### config.mk
export PLATFORM = asap7
export DESIGN_NAME = wb_stage_multi_flat
export DESIGN_NICKNAME = d
export VERILOG_FILES = /design/src/rtl/core_types_pkg.sv /design/src/rtl/wb_stage_multi_if.sv /design/src/rtl/wb_port_select.sv /design/src/rtl/wb_stage_multi.sv /design/src/flat_wrapper.sv
export SDC_FILE = /design/constraint.sdc
export NUM_CORES = 1
export LEC_CHECK = 0
export BUFFER_PORTS_ARGS = -buffer_cell BUFx2_ASAP7_75t_R
export CORE_MARGIN = 2.5
export CORE_UTILIZATION = 50
export CORNER = BC
export CTS_BUF_LIST = BUFx16f_ASAP7_75t_R
export DETAILED_ROUTE_END_ITERATION = 8
export HOLD_SLACK_MARGIN = 15.0
export PLACE_DENSITY = 0.79
export SLEW_MARGIN = 25
export SYNTH_ARGS = -nofsm -noshare
export SYNTH_HDL_FRONTEND = slang
export SYNTH_SLANG_ARGS = --single-unit
### constraint.sdc
# times in ps, capacitances in fF
create_clock -name clk -period 220 [get_ports clk]
set_clock_uncertainty 20 [all_clocks]
set_input_delay 11 -clock clk [delete_from_list [all_inputs] [get_ports clk]]
set_output_delay 11 -clock clk [all_outputs]
set_load 1 [all_outputs]
### src/rtl/core_types_pkg.sv
// Shared core types: datapath width and the per-lane register-file write control word.
package core_types_pkg;

    localparam int N_BITS    = 32;
    localparam int RF_ADDR_W = 5;

    typedef struct packed {
        logic                 we;
        logic [RF_ADDR_W-1:0] waddr;
    } rf_ctrl_t;

endpackage

### src/rtl/wb_stage_multi_if.sv
// Bus bundle between the M stage, the multi-lane writeback stage and the register file.
// Carries retire_cnt only when WB_RETIRE_CNT_EN is defined.
interface wb_stage_multi_if #(
    parameter int N_LANES = 2,
    parameter int N_WP    = 1
);
    import core_types_pkg::*;

    rf_ctrl_t [N_LANES-1:0]        rf_ctrl_pkt_in;
    logic [N_LANES*N_BITS-1:0]     data_in;
    logic [N_LANES-1:0]            vld_in;
    logic                          stall_in;
    logic                          squash_in;

    logic [N_WP-1:0]               rf_wr_en;
    logic [N_WP*RF_ADDR_W-1:0]     rf_wr_addr;
    logic [N_WP*N_BITS-1:0]        rf_wr_data;
    logic [N_LANES-1:0]            vld;
    logic                          stall;
    logic                          squash;
    logic                          busy;
`ifdef WB_RETIRE_CNT_EN
    logic [63:0]                   retire_cnt;

    modport slave (
        input  rf_ctrl_pkt_in, data_in, vld_in, stall_in, squash_in,
        output rf_wr_en, rf_wr_addr, rf_wr_data, vld, stall, squash, busy, retire_cnt
    );
    modport master (
        output rf_ctrl_pkt_in, data_in, vld_in, stall_in, squash_in,
        input  rf_wr_en, rf_wr_addr, rf_wr_data, vld, stall, squash, busy, retire_cnt
    );
`else
    modport slave (
        input  rf_ctrl_pkt_in, data_in, vld_in, stall_in, squash_in,
        output rf_wr_en, rf_wr_addr, rf_wr_data, vld, stall, squash, busy
    );
    modport master (
        output rf_ctrl_pkt_in, data_in, vld_in, stall_in, squash_in,
        input  rf_wr_en, rf_wr_addr, rf_wr_data, vld, stall, squash, busy
    );
`endif

endinterface

### src/rtl/wb_port_select.sv
// Combinational picker: returns the indices of the first N_OUT set bits of req, lowest first,
// plus a per-output valid and the mask of selected request bits.
module wb_port_select #(
    parameter int N_IN  = 2,
    parameter int N_OUT = 1,
    localparam int IDX_W = (N_IN > 1) ? $clog2(N_IN) : 1
) (
    input  logic [N_IN-1:0]             req,
    output logic [N_OUT-1:0][IDX_W-1:0] idx,
    output logic [N_OUT-1:0]            valid,
    output logic [N_IN-1:0]             grant
);

    always_comb begin
        int seen;
        seen  = 0;
        idx   = '0;
        valid = '0;
        grant = '0;
        for (int i = 0; i < N_IN; i++) begin
            for (int p = 0; p < N_OUT; p++) begin
                if (req[i] && (seen == p)) begin
                    idx[p]   = IDX_W'(i);
                    valid[p] = 1'b1;
                    grant[i] = 1'b1;
                end
            end
            if (req[i]) seen = seen + 1;
        end
    end

endmodule

### src/rtl/wb_stage_multi.sv
// Multi-lane writeback stage: captures a bundle of lane results and drains it over N_WP write
// ports, stalling upstream while a drain is in progress. Optional retire counter: WB_RETIRE_CNT_EN.
module wb_stage_multi
    import core_types_pkg::*;
#(
    parameter int N_LANES = 2,
    parameter int N_WP    = 1
) (
    input  logic            clk,
    input  logic            rst,
    wb_stage_multi_if.slave bus
);

    localparam int IDX_W = (N_LANES > 1) ? $clog2(N_LANES) : 1;

    logic [N_LANES-1:0]              vld_q;
    logic [N_LANES-1:0]              pend_q;
    logic [N_LANES-1:0]              pend_d;
    logic                            first_q;
    rf_ctrl_t [N_LANES-1:0]          ctrl_q;
    logic [N_LANES-1:0][N_BITS-1:0]  data_q;

    logic [N_WP-1:0][IDX_W-1:0]      port_idx;
    logic [N_WP-1:0]                 port_vld;
    logic [N_LANES-1:0]              grant;

    logic                            issue_en;
    logic                            gen_stall;
    logic                            stall_int;
    logic [N_LANES-1:0]              vld_int;

    // A lane is shadowed by any younger (higher-index) valid lane writing the same register.
    always_comb begin
        pend_d = '0;
        for (int i = 0; i < N_LANES; i++) begin
            pend_d[i] = bus.vld_in[i] && bus.rf_ctrl_pkt_in[i].we &&
                        (bus.rf_ctrl_pkt_in[i].waddr != '0);
            for (int j = i + 1; j < N_LANES; j++) begin
                if (bus.vld_in[j] && bus.rf_ctrl_pkt_in[j].we &&
                    (bus.rf_ctrl_pkt_in[j].waddr == bus.rf_ctrl_pkt_in[i].waddr))
                    pend_d[i] = 1'b0;
            end
        end
    end

    wb_port_select #(
        .N_IN  (N_LANES),
        .N_OUT (N_WP)
    ) u_port_select (
        .req   (pend_q),
        .idx   (port_idx),
        .valid (port_vld),
        .grant (grant)
    );

    assign issue_en  = !rst && !bus.stall_in && !bus.squash_in;
    assign gen_stall = !rst && ($countones(pend_q) > N_WP);
    assign stall_int = bus.stall_in || gen_stall;

    assign bus.stall  = stall_int;
    assign bus.squash = bus.squash_in;
    assign bus.busy   = gen_stall;

    // Lanes that never write retire alongside the first issue cycle of their bundle.
    assign vld_int = issue_en ? (grant | (first_q ? (vld_q & ~pend_q) : '0)) : '0;
    assign bus.vld = vld_int;

    always_comb begin
        bus.rf_wr_en   = '0;
        bus.rf_wr_addr = '0;
        bus.rf_wr_data = '0;
        for (int p = 0; p < N_WP; p++) begin
            if (issue_en && port_vld[p]) begin
                bus.rf_wr_en[p]                           = 1'b1;
                bus.rf_wr_addr[p*RF_ADDR_W +: RF_ADDR_W]  = ctrl_q[port_idx[p]].waddr;
                bus.rf_wr_data[p*N_BITS +: N_BITS]        = data_q[port_idx[p]];
            end
        end
    end

    always_ff @(posedge clk) begin
        if (rst) begin
            vld_q   <= '0;
            pend_q  <= '0;
            first_q <= 1'b0;
        end else if (bus.squash_in) begin
            vld_q   <= '0;
            pend_q  <= '0;
            first_q <= 1'b0;
        end else if (!stall_int) begin
            vld_q   <= bus.vld_in;
            pend_q  <= pend_d;
            first_q <= 1'b1;
        end else if (issue_en) begin
            pend_q  <= pend_q & ~grant;
            first_q <= 1'b0;
        end
    end

    // Payload needs no reset: it is only observed through vld_q/pend_q.
    always_ff @(posedge clk) begin
        if (!rst && !bus.squash_in && !stall_int) begin
            for (int i = 0; i < N_LANES; i++) begin
                ctrl_q[i] <= bus.rf_ctrl_pkt_in[i];
                data_q[i] <= bus.data_in[i*N_BITS +: N_BITS];
            end
        end
    end

`ifdef WB_RETIRE_CNT_EN
    always_ff @(posedge clk) begin
        if (rst) bus.retire_cnt <= '0;
        else     bus.retire_cnt <= bus.retire_cnt + 64'($countones(vld_int));
    end
`endif

endmodule

### src/flat_wrapper.sv
// flat-port wrapper written by rule: the top's interface ports become plain ports
module wb_stage_multi_flat import core_types_pkg::*;
#(
    parameter int N_LANES = 2,
    parameter int N_WP    = 1
)
  (clk, rst, bus_rf_ctrl_pkt_in, bus_data_in, bus_vld_in, bus_stall_in, bus_squash_in, bus_rf_wr_en, bus_rf_wr_addr, bus_rf_wr_data, bus_vld, bus_stall, bus_squash, bus_busy);
  wb_stage_multi_if #(.N_LANES(N_LANES), .N_WP(N_WP)) bus_i ();
  input  logic clk;
  input  logic rst;
  input wire logic [$bits(bus_i.rf_ctrl_pkt_in)-1:0] bus_rf_ctrl_pkt_in;
  input wire logic [$bits(bus_i.data_in)-1:0] bus_data_in;
  input wire logic [$bits(bus_i.vld_in)-1:0] bus_vld_in;
  input wire logic [$bits(bus_i.stall_in)-1:0] bus_stall_in;
  input wire logic [$bits(bus_i.squash_in)-1:0] bus_squash_in;
  output wire logic [$bits(bus_i.rf_wr_en)-1:0] bus_rf_wr_en;
  output wire logic [$bits(bus_i.rf_wr_addr)-1:0] bus_rf_wr_addr;
  output wire logic [$bits(bus_i.rf_wr_data)-1:0] bus_rf_wr_data;
  output wire logic [$bits(bus_i.vld)-1:0] bus_vld;
  output wire logic [$bits(bus_i.stall)-1:0] bus_stall;
  output wire logic [$bits(bus_i.squash)-1:0] bus_squash;
  output wire logic [$bits(bus_i.busy)-1:0] bus_busy;
  assign bus_i.rf_ctrl_pkt_in = bus_rf_ctrl_pkt_in;
  assign bus_i.data_in = bus_data_in;
  assign bus_i.vld_in = bus_vld_in;
  assign bus_i.stall_in = bus_stall_in;
  assign bus_i.squash_in = bus_squash_in;
  assign bus_rf_wr_en = bus_i.rf_wr_en;
  assign bus_rf_wr_addr = bus_i.rf_wr_addr;
  assign bus_rf_wr_data = bus_i.rf_wr_data;
  assign bus_vld = bus_i.vld;
  assign bus_stall = bus_i.stall;
  assign bus_squash = bus_i.squash;
  assign bus_busy = bus_i.busy;
  wb_stage_multi #(.N_LANES(N_LANES), .N_WP(N_WP)) u_core (.clk(clk), .rst(rst), .bus(bus_i));
endmodule
Yosys cells after proc, flatten, opt, wreduce, memory -nomap -nowiden. Cells that the tools add are included.

Bits in registers: 79. Logic and storage cells: 56. Output and inout bits: 43. Input bits: 82.

Eq/ne operators: 2. Reductions and logical operators: 21. Bitwise operators: 5. $lt $le $gt $ge: 2. Mux-type cells: 18. Add/sub/neg operators: 1.

Operators with widths (number): two-way mux 32 bit (3); > comparator 32 x 2 -> 1 bit (second input constant) (1); zero test 32 bit (1); two-way mux 5 bit (3); logical AND 1 bit (12); nonzero test 5 bit (2); two-way mux 1 bit (8); two-way mux 2 bit (4); == test 5 bit (1); bitwise AND 2 bit (2); zero test 1 bit (4); inverter 2 bit (2); adder 1 x 1 -> 2 bit (1); less-than comparator 1 x 2 -> 1 bit (second input constant) (1); inequality test 2 x 1 -> 1 bit (second input constant) (1); bitwise OR 2 bit (1); OR reduction 2 bit (1); logical OR 1 bit (1).

Longest topological paths before layout. Gate-level depths: netlist (run 1).

Depth in word-level cells: 8. Gate-level depth with buffers: 7. Depth with buffers taken out: 4.

Modules after synthesis. Synthesis (run 1) repeated with hierarchy kept, for this count alone.

Cells, all modules: 418. Area total of the unflattened synthesis: 52.998 um2.

Modules (own cells, without submodules): wb_stage_multi (instances 1, area each 52.561 um2, seq. area each 23.036 um2, cells each 413); wb_port_select (instances 1, area each 0.437 um2, seq. area each 0.000 um2, cells each 5).

Worst setup path after synthesis (run 1). OpenSTA, ideal clock, no wires.

Kind: register to output. From: register u_core.pend_q[1]. To: output bus_rf_wr_data[19]. Required time: 189.0 ps. Setup slack: 28.8 ps. Path buffers: 1. Arrival time: 160.2 ps. Cell stages (with the launch flop): 6. Cell sequence: DFFHQNx1 > INVx1 > AND2x2 > BUFx2 > NAND2x1 > OA211x2.

Cells in the longest elaborated chain, start to end: 5. Elaborated cells on any way between the ends: 7. Classes of those cells: mux (5); reduce/logical (2).

Ends and longest elaborated chain: start: declaration (RTL line wb_stage_multi.sv:17) `logic [N_LANES-1:0] pend_q;`; start signal: assignment (RTL line wb_stage_multi.sv:92) `pend_q <= pend_d;`; start signal: assignment (RTL line wb_stage_multi.sv:95) `pend_q <= pend_q & ~grant;`; logical AND 1 bit (*) (RTL line wb_port_select.sv:22) `if (req[i] && (seen == p)) begin`; two-way mux 1 bit (RTL line wb_port_select.sv:22); two-way mux 32 bit (not written as such) (2 in a row) (RTL line wb_stage_multi.sv:76) `bus.rf_wr_data[p*N_BITS +: N_BITS] = data_q[port_idx[p]];`; two-way mux 32 bit (*) (RTL line wb_stage_multi.sv:73) `if (issue_en && port_vld[p]) begin`; end: declaration (RTL line flat_wrapper.sv:18) `output wire logic [$bits(bus_i.rf_wr_data)-1:0] bus_rf_wr_data;`.

Mark *: on every way between the ends. The rest lies on a longest branch, timed or not. The select of a mux whose other input is x is not followed.

Worst setup path after layout (run 1).
From: register u_core.pend_q[1]. To: output bus_rf_wr_data[20].

The elaborated chain is that of the path after synthesis.

==> flow_metrics.env, run 1 <==
export IMPL_placed_cells_incl_taps=584
export IMPL_synthesis_yosys_warnings=1
export IMPL_summed_area_of_non_filler_cells_in_the_final_layout_um2=85.4
export IMPL_final_fill_count=345
export IMPL_routed_wire_per_std_cell_um=1.91
export IMPL_worst_ir_drop_on_vdd_mv=10.4
export IMPL_max_clock_path_buffers=2
export IMPL_worstPathCellList="INVx2 > AND2x2 > BUFx6f > NAND2x1 > OA211x2 > BUFx2"
export IMPL_worst_r2r_endpoint="u_core.data_q[47]$_DFFE_PP_"
export IMPL_finalCritPeriodShare=0.989
export IMPL_number_of_cells_produced_by_synthesis=404
export IMPL_critPathLaunchType="flip-flop"
export IMPL_die_area_um2=230
export IMPL_power_density_nw_per_um2=21800
export IMPL_drc_violations_left=0
export IMPL_place_area_um2=61.9
export IMPL_drt_total_wl_um=1670
export IMPL_timing_hold_worst_class="input port to flip-flop"
export IMPL_timing_hold_worst_endpoint="u_core.pend_q[0]$_SDFFE_PP0P_"
export IMPL_antennaDiodeCount=0
export IMPL_grt_overflow=0
export IMPL_min_period_ps=217
export IMPL_ios=125
export IMPL_seqCellArea_um2=23.1
export IMPL_drtPass1Iterations=4
export IMPL_synth_area_um2=51.6
export IMPL_viasPerCell=5.96
export IMPL_placeableCoreArea_um2=98.2
export IMPL_critical_path_slowest_cell="DFFHQNx1_ASAP7_75t_R"
export IMPL_reg_to_reg_slack_setup_ps=6
export IMPL_layout_cells_most_common_list="BUFx2_ASAP7_75t_R (393), DFFHQNx1_ASAP7_75t_R (78), NOR2x1_ASAP7_75t_R (76)"
export IMPL_seq_area_frac_synth=0.447
export IMPL_htree_levels=3
export IMPL_syn2layout_area_growth_pct=65.7
export IMPL_placement_io_buffers=124
export IMPL_net_count_of_the_finished_layout=876
export IMPL_detailedRoute_firstIterationViolations=159
export IMPL_pin_count_of_the_biggest_net_entering_global_routing=67
export IMPL_globalRouteTotalUtil=0.0724
export IMPL_hold_violations=5
export IMPL_max_slew_worst_pin_slew_ps=69.1
export IMPL_crit_fanout=21
export IMPL_failing_checks="negative hold slack"
export IMPL_hold_path_startpoint="bus_rf_ctrl_pkt_in[5]"
export IMPL_run_status="complete, but fails checks"
export IMPL_tritoncts="done"
export IMPL_grt_setup_unrepaired="yes"
export IMPL_clkPwrFrac=0.354
export IMPL_worst_path_largest_cell_delay_ps=41
export IMPL_clock_tree_root_cell="BUFx16f_ASAP7_75t_R"
export IMPL_detailed_place_hpwl_um=949
export IMPL_min_path_cells=4
export IMPL_leakagePower_nw=54.2
export IMPL_synth_ff_latch_count=79
export IMPL_dp_slack_ps=28.4
export IMPL_share_of_total_power_consumed_by_net_switching=0.256
export IMPL_die_width_um=15.2
export IMPL_final_instance_count_excl_fill=871
export IMPL_cp_arrival_ps=186
export IMPL_fin_worst_hold_slack_ps=-8.71
export IMPL_area_of_combinational_cells_with_multiple_inputs_um2=24.2
export IMPL_finalSetupViolations=0
export IMPL_worst_slack_ps=2.52
export IMPL_first_global_vias=4310
export IMPL_synth_distinct_cells=22
export IMPL_path_class="flip-flop to output port"
export IMPL_clk_insertion_delay_late_ps=37
export IMPL_floorplan_die_height_um=15.2
export IMPL_cellInternalPower_w=0.00138
export IMPL_synth_avg_cell_area_um2=0.128
export IMPL_cts_sink_count=79
export IMPL_critical_path_endpoint_type="output port"
export IMPL_gp_congestion=0.537
export IMPL_antenna_violating_nets_post_route=0
export IMPL_worst_reg2reg_path_startpoint="u_core.pend_q[0]$_SDFFE_PP0P_"
export IMPL_slew_limit_headroom=0.784
export IMPL_routed_via_count=5188
export IMPL_report_final_slew_viol_count=0
export IMPL_required_ps=189
export IMPL_power_share_combinational=0.239
export IMPL_power_sequential_fraction=0.407
export IMPL_share_of_cells_above_drive_strength_1=0.596
export IMPL_layout_commonest_cell="BUFx2_ASAP7_75t_R"
export IMPL_netSwitchingPower_w=0.000477
export IMPL_timing_max_cap_violations=0
export IMPL_grt_pass1_wl_um=2120
export IMPL_clock_fmax_mhz=4600
export IMPL_synth_fp_nets=486
export IMPL_std_cell_rows=36
export IMPL_r2r_cells=8
export IMPL_cts_reportedPaths_clkPinSlew_ps=9
export IMPL_cts_buffers=9
export IMPL_floorplan_initialDensity=0.525
-- worst max-delay path: cells and delay by family, from the launching register on --
kind / cells / cell delay, ps
buffers and inverters: 3 / 46
AO/OA/AOI/OAI: 1 / 27
AND/OR/NAND/NOR: 2 / 29
flip-flops: 1 / 41
-- through the flow --
stage           util  power, W  setup TNS (ps)  hold slack [ps]
3_5_place_dp   0.631   0.00103               0             6.66
5_1_grt        0.870   0.00190           -13.3            -9.83
2_1_floorplan      -  0.000971               0            -5.42
3_3_place_gp   0.631   0.00102               0             6.52
6_report       0.870   0.00186               0            -8.71
4_1_cts        0.760   0.00176               0            -32.7
-- logic make-up (layout without fill, tap and decap cells) --
family	count (synthesis)	count (layout)	synth area share
AOI/OAI and AO/OA	120	120	0.229
xor gates and xnor gates	5	5	0.0155
and+or+nand+nor	130	130	0.224
DFF	79	79	0.447
buffers and inverters	70	465	0.0845
-- registers in the layout, indices dropped and copies added (netlist names) --
name and count:
u_core.data_q 64, u_core.ctrl_q 10, u_core.pend_q 2, u_core.vld_q 2, u_core.first_q 1
-- Yosys cell counts --
| library cell | instances | share of area |
|---|---|---|
| INVx1_ASAP7_75t_R | 40 | 0.034 |
| OR5x1_ASAP7_75t_R | 2 | 0.0045 |
| NAND2x1_ASAP7_75t_R | 42 | 0.071 |
| OA211x2_ASAP7_75t_R | 40 | 0.090 |
| AND3x1_ASAP7_75t_R | 2 | 0.0034 |
| AND2x2_ASAP7_75t_R | 2 | 0.0034 |
| BUFx3_ASAP7_75t_R | 4 | 0.0068 |
| NOR3x1_ASAP7_75t_R | 1 | 0.0031 |
| AOI21x1_ASAP7_75t_R | 3 | 0.0068 |
| OR3x1_ASAP7_75t_R | 1 | 0.0017 |
| DFFHQNx1_ASAP7_75t_R | 79 | 0.45 |
| NOR2x1_ASAP7_75t_R | 76 | 0.13 |
| OR2x2_ASAP7_75t_R | 1 | 0.0017 |
| BUFx2_ASAP7_75t_R | 21 | 0.030 |
| XNOR2x2_ASAP7_75t_R | 5 | 0.016 |
| OR3x2_ASAP7_75t_R | 1 | 0.0020 |
| AND4x1_ASAP7_75t_R | 2 | 0.0040 |
| OA21x2_ASAP7_75t_R | 1 | 0.0020 |
| OAI21x1_ASAP7_75t_R | 1 | 0.0023 |
| AO21x1_ASAP7_75t_R | 74 | 0.13 |
| AO32x1_ASAP7_75t_R | 1 | 0.0023 |
| BUFx6f_ASAP7_75t_R | 5 | 0.014 |
-- power groups by stage --
stage | Clock (W) | Sequential, W | Combinational, W
floorplan | 0 | 0.000760 | 0.000211
global placement | 0 | 0.000765 | 0.000258
detailed placement | 0 | 0.000766 | 0.000263
CTS | 0.000655 | 0.000755 | 0.000347
global route | 0.000676 | 0.000762 | 0.000461
finish | 0.000659 | 0.000758 | 0.000444
-- area by class of cell --
class | instances | share of cell area
Clock buffer | 10 | 0.0375
Clock inverter | 6 | 0.00392
Inverter | 40 | 0.0206
Multi-Input combinational cell | 255 | 0.283
Sequential cell | 79 | 0.270
Tap cell | 72 | 0.0246
Timing Repair Buffer | 409 | 0.361
-- how the worst max path moves through the flow --
| stage | end | slack, ps | from | cells after the start |
|---|---|---|---|---|
| 6_report | bus_rf_wr_data[20] | 3 | u_core.pend_q[1]$_SDFFE_PP0P_ | 6 |
| 5_1_grt | bus_rf_wr_data[20] | -2 | u_core.pend_q[1]$_SDFFE_PP0P_ | 6 |
| 3_3_place_gp | u_core.data_q[47]$_DFFE_PP_ | 31 | u_core.pend_q[0]$_SDFFE_PP0P_ | 6 |
| 2_1_floorplan | bus_rf_wr_data[19] | 29 | u_core.pend_q[1]$_SDFFE_PP0P_ | 5 |
| 3_5_place_dp | u_core.ctrl_q[2]$_DFFE_PP_ | 28 | u_core.pend_q[0]$_SDFFE_PP0P_ | 6 |
| 4_1_cts | bus_rf_wr_addr[0] | 1 | u_core.pend_q[1]$_SDFFE_PP0P_ | 6 |
-- metal layers --
metal,GRT usage,vias up,part of all wire,wire length (um)
M7,0,-,0,0
M6,0,0,0,0
M5,0.0364,2,0.064,107
M4,0.0460,88,0.12,193
M3,0.138,344,0.50,825
M2,0.136,2652,0.32,539
M1,-,2102,-,-
-- timing repair --
action                                  4_1_cts  5_1_grt
hold buffers                                123      146
hold endpoints to repair                     79       79
endpoints found under the setup margin       26       37
resized for setup                             4        6
setup buffers                                 1        1
Power figures use the tool's default switching activity.
==> inputs of run 2 (changes only) <==
--- a/config.mk
+++ b/config.mk
@@ -9,7 +9,6 @@
 export CORE_MARGIN = 2.5
 export CORE_UTILIZATION = 50
 export CORNER = BC
-export CTS_BUF_LIST = BUFx16f_ASAP7_75t_R
 export DETAILED_ROUTE_END_ITERATION = 8
 export HOLD_SLACK_MARGIN = 15.0
 export PLACE_DENSITY = 0.79
==> flow_metrics.env, run 2 (synthesized netlist as in run 1, its figures left out) <==
export IMPL_run_status="complete, but fails checks"
export IMPL_failing_checks="negative hold slack, negative setup slack"
export IMPL_globalRouteTotalUtil=0.0696
export IMPL_summed_area_of_non_filler_cells_in_the_final_layout_um2=84.4
export IMPL_reg_to_reg_slack_setup_ps=13
export IMPL_cts_reportedPaths_clkPinSlew_ps=31
export IMPL_layout_cells_most_common_list="BUFx2_ASAP7_75t_R (390), DFFHQNx1_ASAP7_75t_R (78), NOR2x1_ASAP7_75t_R (76)"
export IMPL_syn2layout_area_growth_pct=63.7
export IMPL_max_clock_path_buffers=2
export IMPL_gp_congestion=0.537
export IMPL_largest_regs="u_core.data_q x64, u_core.ctrl_q x10"
export IMPL_clkPwrFrac=0.244
export IMPL_net_count_of_the_finished_layout=877
export IMPL_report_final_slew_viol_count=0
export IMPL_leakagePower_nw=53.5
export IMPL_placement_io_buffers=124
export IMPL_netSwitchingPower_w=0.000428
export IMPL_antennaDiodeCount=0
export IMPL_crit_fanout=15
export IMPL_layout_commonest_cell="BUFx2_ASAP7_75t_R"
export IMPL_share_of_cells_above_drive_strength_1=0.598
export IMPL_largest_reg_flops=64
export IMPL_required_ps=189
export IMPL_worstPathCellList="INVx2 > AND2x2 > BUFx6f > NAND2x1 > OA211x2 > BUFx2"
export IMPL_top_register="u_core.data_q"
export IMPL_worst_ir_drop_on_vdd_mv=7.07
export IMPL_cellInternalPower_w=0.00115
export IMPL_clk_insertion_delay_late_ps=46
export IMPL_drtPass1Iterations=4
export IMPL_routed_wire_per_std_cell_um=1.92
export IMPL_critical_path_endpoint_type="output port"
export IMPL_slew_limit_headroom=0.736
export IMPL_clock_tree_root_cell="BUFx2_ASAP7_75t_R"
export IMPL_critical_path_top_delay_family="buffers and inverters"
export IMPL_floorplan_initialDensity=0.525
export IMPL_cts_buffers=9
export IMPL_detailed_place_hpwl_um=949
export IMPL_grt_overflow=0
export IMPL_place_area_um2=61.9
export IMPL_cts_sink_count=79
export IMPL_grt_pass1_wl_um=2050
export IMPL_final_instance_count_excl_fill=872
export IMPL_critical_path_slowest_cell="DFFHQNx1_ASAP7_75t_R"
export IMPL_hold_violations=65
export IMPL_share_of_total_power_consumed_by_net_switching=0.271
export IMPL_htree_levels=3
export IMPL_placed_cells_incl_taps=584
export IMPL_tritoncts="done"
export IMPL_clock_fmax_mhz=4340
export IMPL_die_area_um2=230
export IMPL_drt_total_wl_um=1670
export IMPL_floorplan_die_height_um=15.2
export IMPL_cp_arrival_ps=200
export IMPL_power_density_nw_per_um2=18700
export IMPL_detailedRoute_firstIterationViolations=149
export IMPL_power_share_combinational=0.282
export IMPL_max_slew_worst_pin_slew_ps=84.4
export IMPL_first_global_vias=4307
export IMPL_routed_via_count=5260
export IMPL_timing_max_cap_violations=0
export IMPL_finalSetupViolations=37
export IMPL_pin_count_of_the_biggest_net_entering_global_routing=67
export IMPL_finalCritPeriodShare=1.05
export IMPL_drc_violations_left=0
export IMPL_die_width_um=15.2
export IMPL_viasPerCell=6.03
export IMPL_timing_hold_worst_class="input port to flip-flop"
export IMPL_ios=125
export IMPL_crit_buf_inv=3
export IMPL_fin_worst_hold_slack_ps=-20.9
export IMPL_worst_path_largest_cell_delay_ps=45
export IMPL_critPathLaunchType="flip-flop"
export IMPL_final_fill_count=369
export IMPL_power_sequential_fraction=0.474
export IMPL_totalNegativeSetupSlack_ps=-246
export IMPL_path_class="flip-flop to output port"
export IMPL_worst_slack_ps=-10.5
export IMPL_antenna_violating_nets_post_route=0
export IMPL_min_period_ps=231
export IMPL_placeableCoreArea_um2=98.2
export IMPL_grt_setup_unrepaired="yes"
export IMPL_std_cell_rows=36
==> run 2: cell count changes in the layout (fill, tap and decap cells not counted), sizes merged <==
cell,before,now
INV,46,40
BUF,419,426
==> run 2: metrics by stage <==
step | utilization | setup slack [ps] | power, W
after floorplan | - | 28.8 | 0.000971
after global placement | 0.631 | 30.8 | 0.00102
after detailed placement | 0.631 | 28.4 | 0.00103
after CTS | 0.749 | -6.87 | 0.00148
after global routing | 0.860 | -17.8 | 0.00162
final | 0.860 | -10.5 | 0.00158
==> run 2: repair_timing <==
item,in CTS,in global routing
hold buffers,123,147
pin swaps,0,0
cloned,0,0
setup endpoints to repair,37,38
hold endpoints to repair,79,79
setup buffers,2,0
gates resized for setup,21,9
==> run 2: power groups by stage <==
stage,clock [W],combinational [W],sequential [W]
after detailed placement,0,0.000263,0.000766
after global routing,0.000400,0.000464,0.000755
after global placement,0,0.000258,0.000765
final,0.000386,0.000446,0.000750
after floorplan,0,0.000211,0.000760
after CTS,0.000382,0.000349,0.000747
==> run 2: worst paths after layout <==
| path | cells after the start | from | to |
|---|---|---|---|
| hold reg to reg | 2 | u_core.data_q[45]$_DFFE_PP_ | u_core.data_q[45]$_DFFE_PP_ |
| setup / recovery | 6 | u_core.pend_q[1]$_SDFFE_PP0P_ | bus_rf_wr_data[23] |
| hold / removal | 4 | bus_data_in[31] | u_core.data_q[31]$_DFFE_PP_ |
| setup reg to reg | 6 | u_core.pend_q[0]$_SDFFE_PP0P_ | u_core.data_q[57]$_DFFE_PP_ |
==> run 2: worst reg2reg max path: cells and delay by family, from the launching register on <==
family                 cells  stage delay (ps)
buffers and inverters      3               54
AO/OA/AOI/OAI              2               32
flip-flops                 1               53
AND/OR/NAND/NOR            1               42
==> run 2: final cells by class <==
| cell class | instances | area, um^2 | area share |
|---|---|---|---|
| Timing Repair Buffer | 410 | 31.4 | 0.372 |
| Multi-Input combinational cell | 255 | 24.3 | 0.287 |
| Sequential cell | 79 | 23.1 | 0.273 |
| Tap cell | 72 | 2.10 | 0.0249 |
| Clock buffer | 16 | 1.87 | 0.0221 |
| Inverter | 40 | 1.76 | 0.0209 |
==> run 2: routing by layer <==
metal / wire [um] / part of all wire / global-route usage
M3: 860 / 0.51 / 0.138
M4: 187 / 0.11 / 0.0363
M2: 530 / 0.32 / 0.131
M6: 0 / 0 / 0
M5: 92 / 0.055 / 0.0354
M7: 0 / 0 / 0
==> inputs of run 3 (changes only) <==
--- a/config.mk
+++ b/config.mk
@@ -6,6 +6,7 @@
 export NUM_CORES = 1
 export LEC_CHECK = 0
 export BUFFER_PORTS_ARGS = -buffer_cell BUFx2_ASAP7_75t_R
+export CORE_ASPECT_RATIO = 1.2
 export CORE_MARGIN = 2.5
 export CORE_UTILIZATION = 50
 export CORNER = BC
==> flow_metrics.env, run 3 (synthesized netlist as in run 1, its figures left out) <==
export IMPL_run_status="complete, but fails checks"
export IMPL_failing_checks="negative hold slack, negative setup slack"
export IMPL_min_period_ps=224
export IMPL_seqCellArea_um2=23.1
export IMPL_routed_via_count=5302
export IMPL_cts_buffers=9
export IMPL_detailedRoute_firstIterationViolations=161
export IMPL_slew_limit_headroom=0.707
export IMPL_tritoncts="done"
export IMPL_drt_total_wl_um=1780
export IMPL_max_slew_worst_pin_slew_ps=93.8
export IMPL_grt_setup_unrepaired="yes"
export IMPL_r2r_cells=7
export IMPL_finalSetupViolations=37
export IMPL_crit_fanout=20
export IMPL_antennaDiodeCount=0
export IMPL_syn2layout_area_growth_pct=64.9
export IMPL_cts_sink_count=79
export IMPL_cts_reportedPaths_clkPinSlew_ps=18
export IMPL_grt_pass1_wl_um=2140
export IMPL_timing_hold_worst_class="input port to flip-flop"
export IMPL_drc_violations_left=0
export IMPL_gp_congestion=0.547
export IMPL_largest_regs="u_core.data_q x64, u_core.ctrl_q x10"
export IMPL_layout_commonest_cell="BUFx2_ASAP7_75t_R"
export IMPL_path_class="flip-flop to output port"
export IMPL_fin_worst_hold_slack_ps=-34.0
export IMPL_worst_slack_ps=-4.31
export IMPL_power_density_nw_per_um2=17300
export IMPL_critPathLaunchType="flip-flop"
export IMPL_area_of_combinational_cells_with_multiple_inputs_um2=24.3
export IMPL_drtPass1Iterations=5
export IMPL_htree_levels=3
export IMPL_report_final_slew_viol_count=0
export IMPL_globalRouteTotalUtil=0.0717
export IMPL_grt_overflow=0
export IMPL_leakagePower_nw=54.1
export IMPL_die_width_um=14.3
export IMPL_floorplan_initialDensity=0.520
export IMPL_layout_cells_most_common_list="BUFx2_ASAP7_75t_R (378), DFFHQNx1_ASAP7_75t_R (78), NOR2x1_ASAP7_75t_R (75)"
export IMPL_timing_max_cap_violations=0
export IMPL_routed_wire_per_std_cell_um=2.01
export IMPL_dp_slack_ps=28.9
export IMPL_clock_fmax_mhz=4460
export IMPL_hold_violations=47
export IMPL_ios=125
export IMPL_clock_tree_root_cell="BUFx4_ASAP7_75t_R"
export IMPL_finalCritPeriodShare=1.02
export IMPL_share_of_cells_above_drive_strength_1=0.601
export IMPL_antenna_violating_nets_post_route=0
export IMPL_first_global_vias=4351
export IMPL_placement_io_buffers=124
export IMPL_detailed_place_hpwl_um=932
export IMPL_placeableCoreArea_um2=99.1
export IMPL_max_clock_path_buffers=2
export IMPL_clk_insertion_delay_late_ps=47
export IMPL_cp_arrival_ps=193
export IMPL_top_register="u_core.data_q"
export IMPL_viasPerCell=6.00
export IMPL_required_ps=189
export IMPL_critical_path_endpoint_type="output port"
export IMPL_min_path_cells=3
export IMPL_net_count_of_the_finished_layout=882
export IMPL_worst_ir_drop_on_vdd_mv=7.27
export IMPL_largest_reg_flops=64
export IMPL_floorplan_die_height_um=16.1
export IMPL_total_power_w=0.00147
export IMPL_die_area_um2=230
export IMPL_pin_count_of_the_biggest_net_entering_global_routing=99
export IMPL_std_cell_rows=40
export IMPL_final_fill_count=390
-- run 3: cell types whose count changed in the layout (fill, tap and decap cells not counted), sizes merged --
cell and change:
BUF +4
-- run 3: final timing paths --
path | from | endpoint | slack, ps
min reg2reg | u_core.ctrl_q[10]$_DFFE_PP_ | u_core.ctrl_q[10]$_DFFE_PP_ | 30
min | bus_rf_ctrl_pkt_in[5] | u_core.pend_q[0]$_SDFFE_PP0P_ | -34
max reg2reg | u_core.pend_q[0]$_SDFFE_PP0P_ | u_core.data_q[55]$_DFFE_PP_ | -0.2
max | u_core.pend_q[0]$_SDFFE_PP0P_ | bus_rf_wr_data[0] | -4
-- run 3: layout make-up --
cell class / instances / share of cell area
Clock buffer: 15 / 0.0175
Tap cell: 80 / 0.0274
Timing Repair Buffer: 415 / 0.378
Sequential cell: 79 / 0.271
Inverter: 40 / 0.0207
Multi-Input combinational cell: 255 / 0.286
-- run 3: worst max-delay path: stages (launching register included) --
cell	delay [ps]
DFFHQNx2_ASAP7_75t_R	50
NAND2x1_ASAP7_75t_R	18
BUFx10_ASAP7_75t_R	25
NAND2x1_ASAP7_75t_R	8
OA211x2_ASAP7_75t_R	27
BUFx2_ASAP7_75t_R	16
-- run 3: repair_timing --
action | 4_1_cts | 5_1_grt
hold buffers | 124 | 148
setup buffers | 3 | 1
setup endpoints to repair | 37 | 53
resized for setup | 26 | 12
pin swaps | 4 | 1
endpoints found under the hold margin | 79 | 79
gates cloned | 3 | 2
-- run 3: stage by stage --
stage | hold WS [ps] | std cells | instance area, um^2 | utilization | TNS [ps]
after floorplan | -5.42 | 404 | 51.6 | - | 0
after global placement | 6.45 | 588 | 61.8 | 0.623 | 0
after detailed placement | 6.60 | 588 | 61.8 | 0.623 | 0
after CTS | -43.6 | 733 | 73.5 | 0.741 | -40.7
after global routing | -35.7 | 884 | 85.0 | 0.858 | -319
final | -34.0 | 884 | 85.0 | 0.858 | -81.8
-- run 3: where the power goes --
group          internal [W]  switching [W]  leakage (nW)  total, W
sequential         0.000675      0.0000756          12.4  0.000751
clock              0.000148       0.000182          1.08  0.000330
combinational      0.000241       0.000147          40.6  0.000388
-- run 3: per-layer routing --
metal  wire length (um)  vias up  GRT usage  share of wire
M5                  112        0     0.0371          0.063
M7                    0        -          0              0
M1                    -     2113          -              -
M3                  926      370      0.138           0.52
M6                    0        0          0              0
M4                  202       91     0.0451           0.11
M2                  538     2728      0.133           0.30
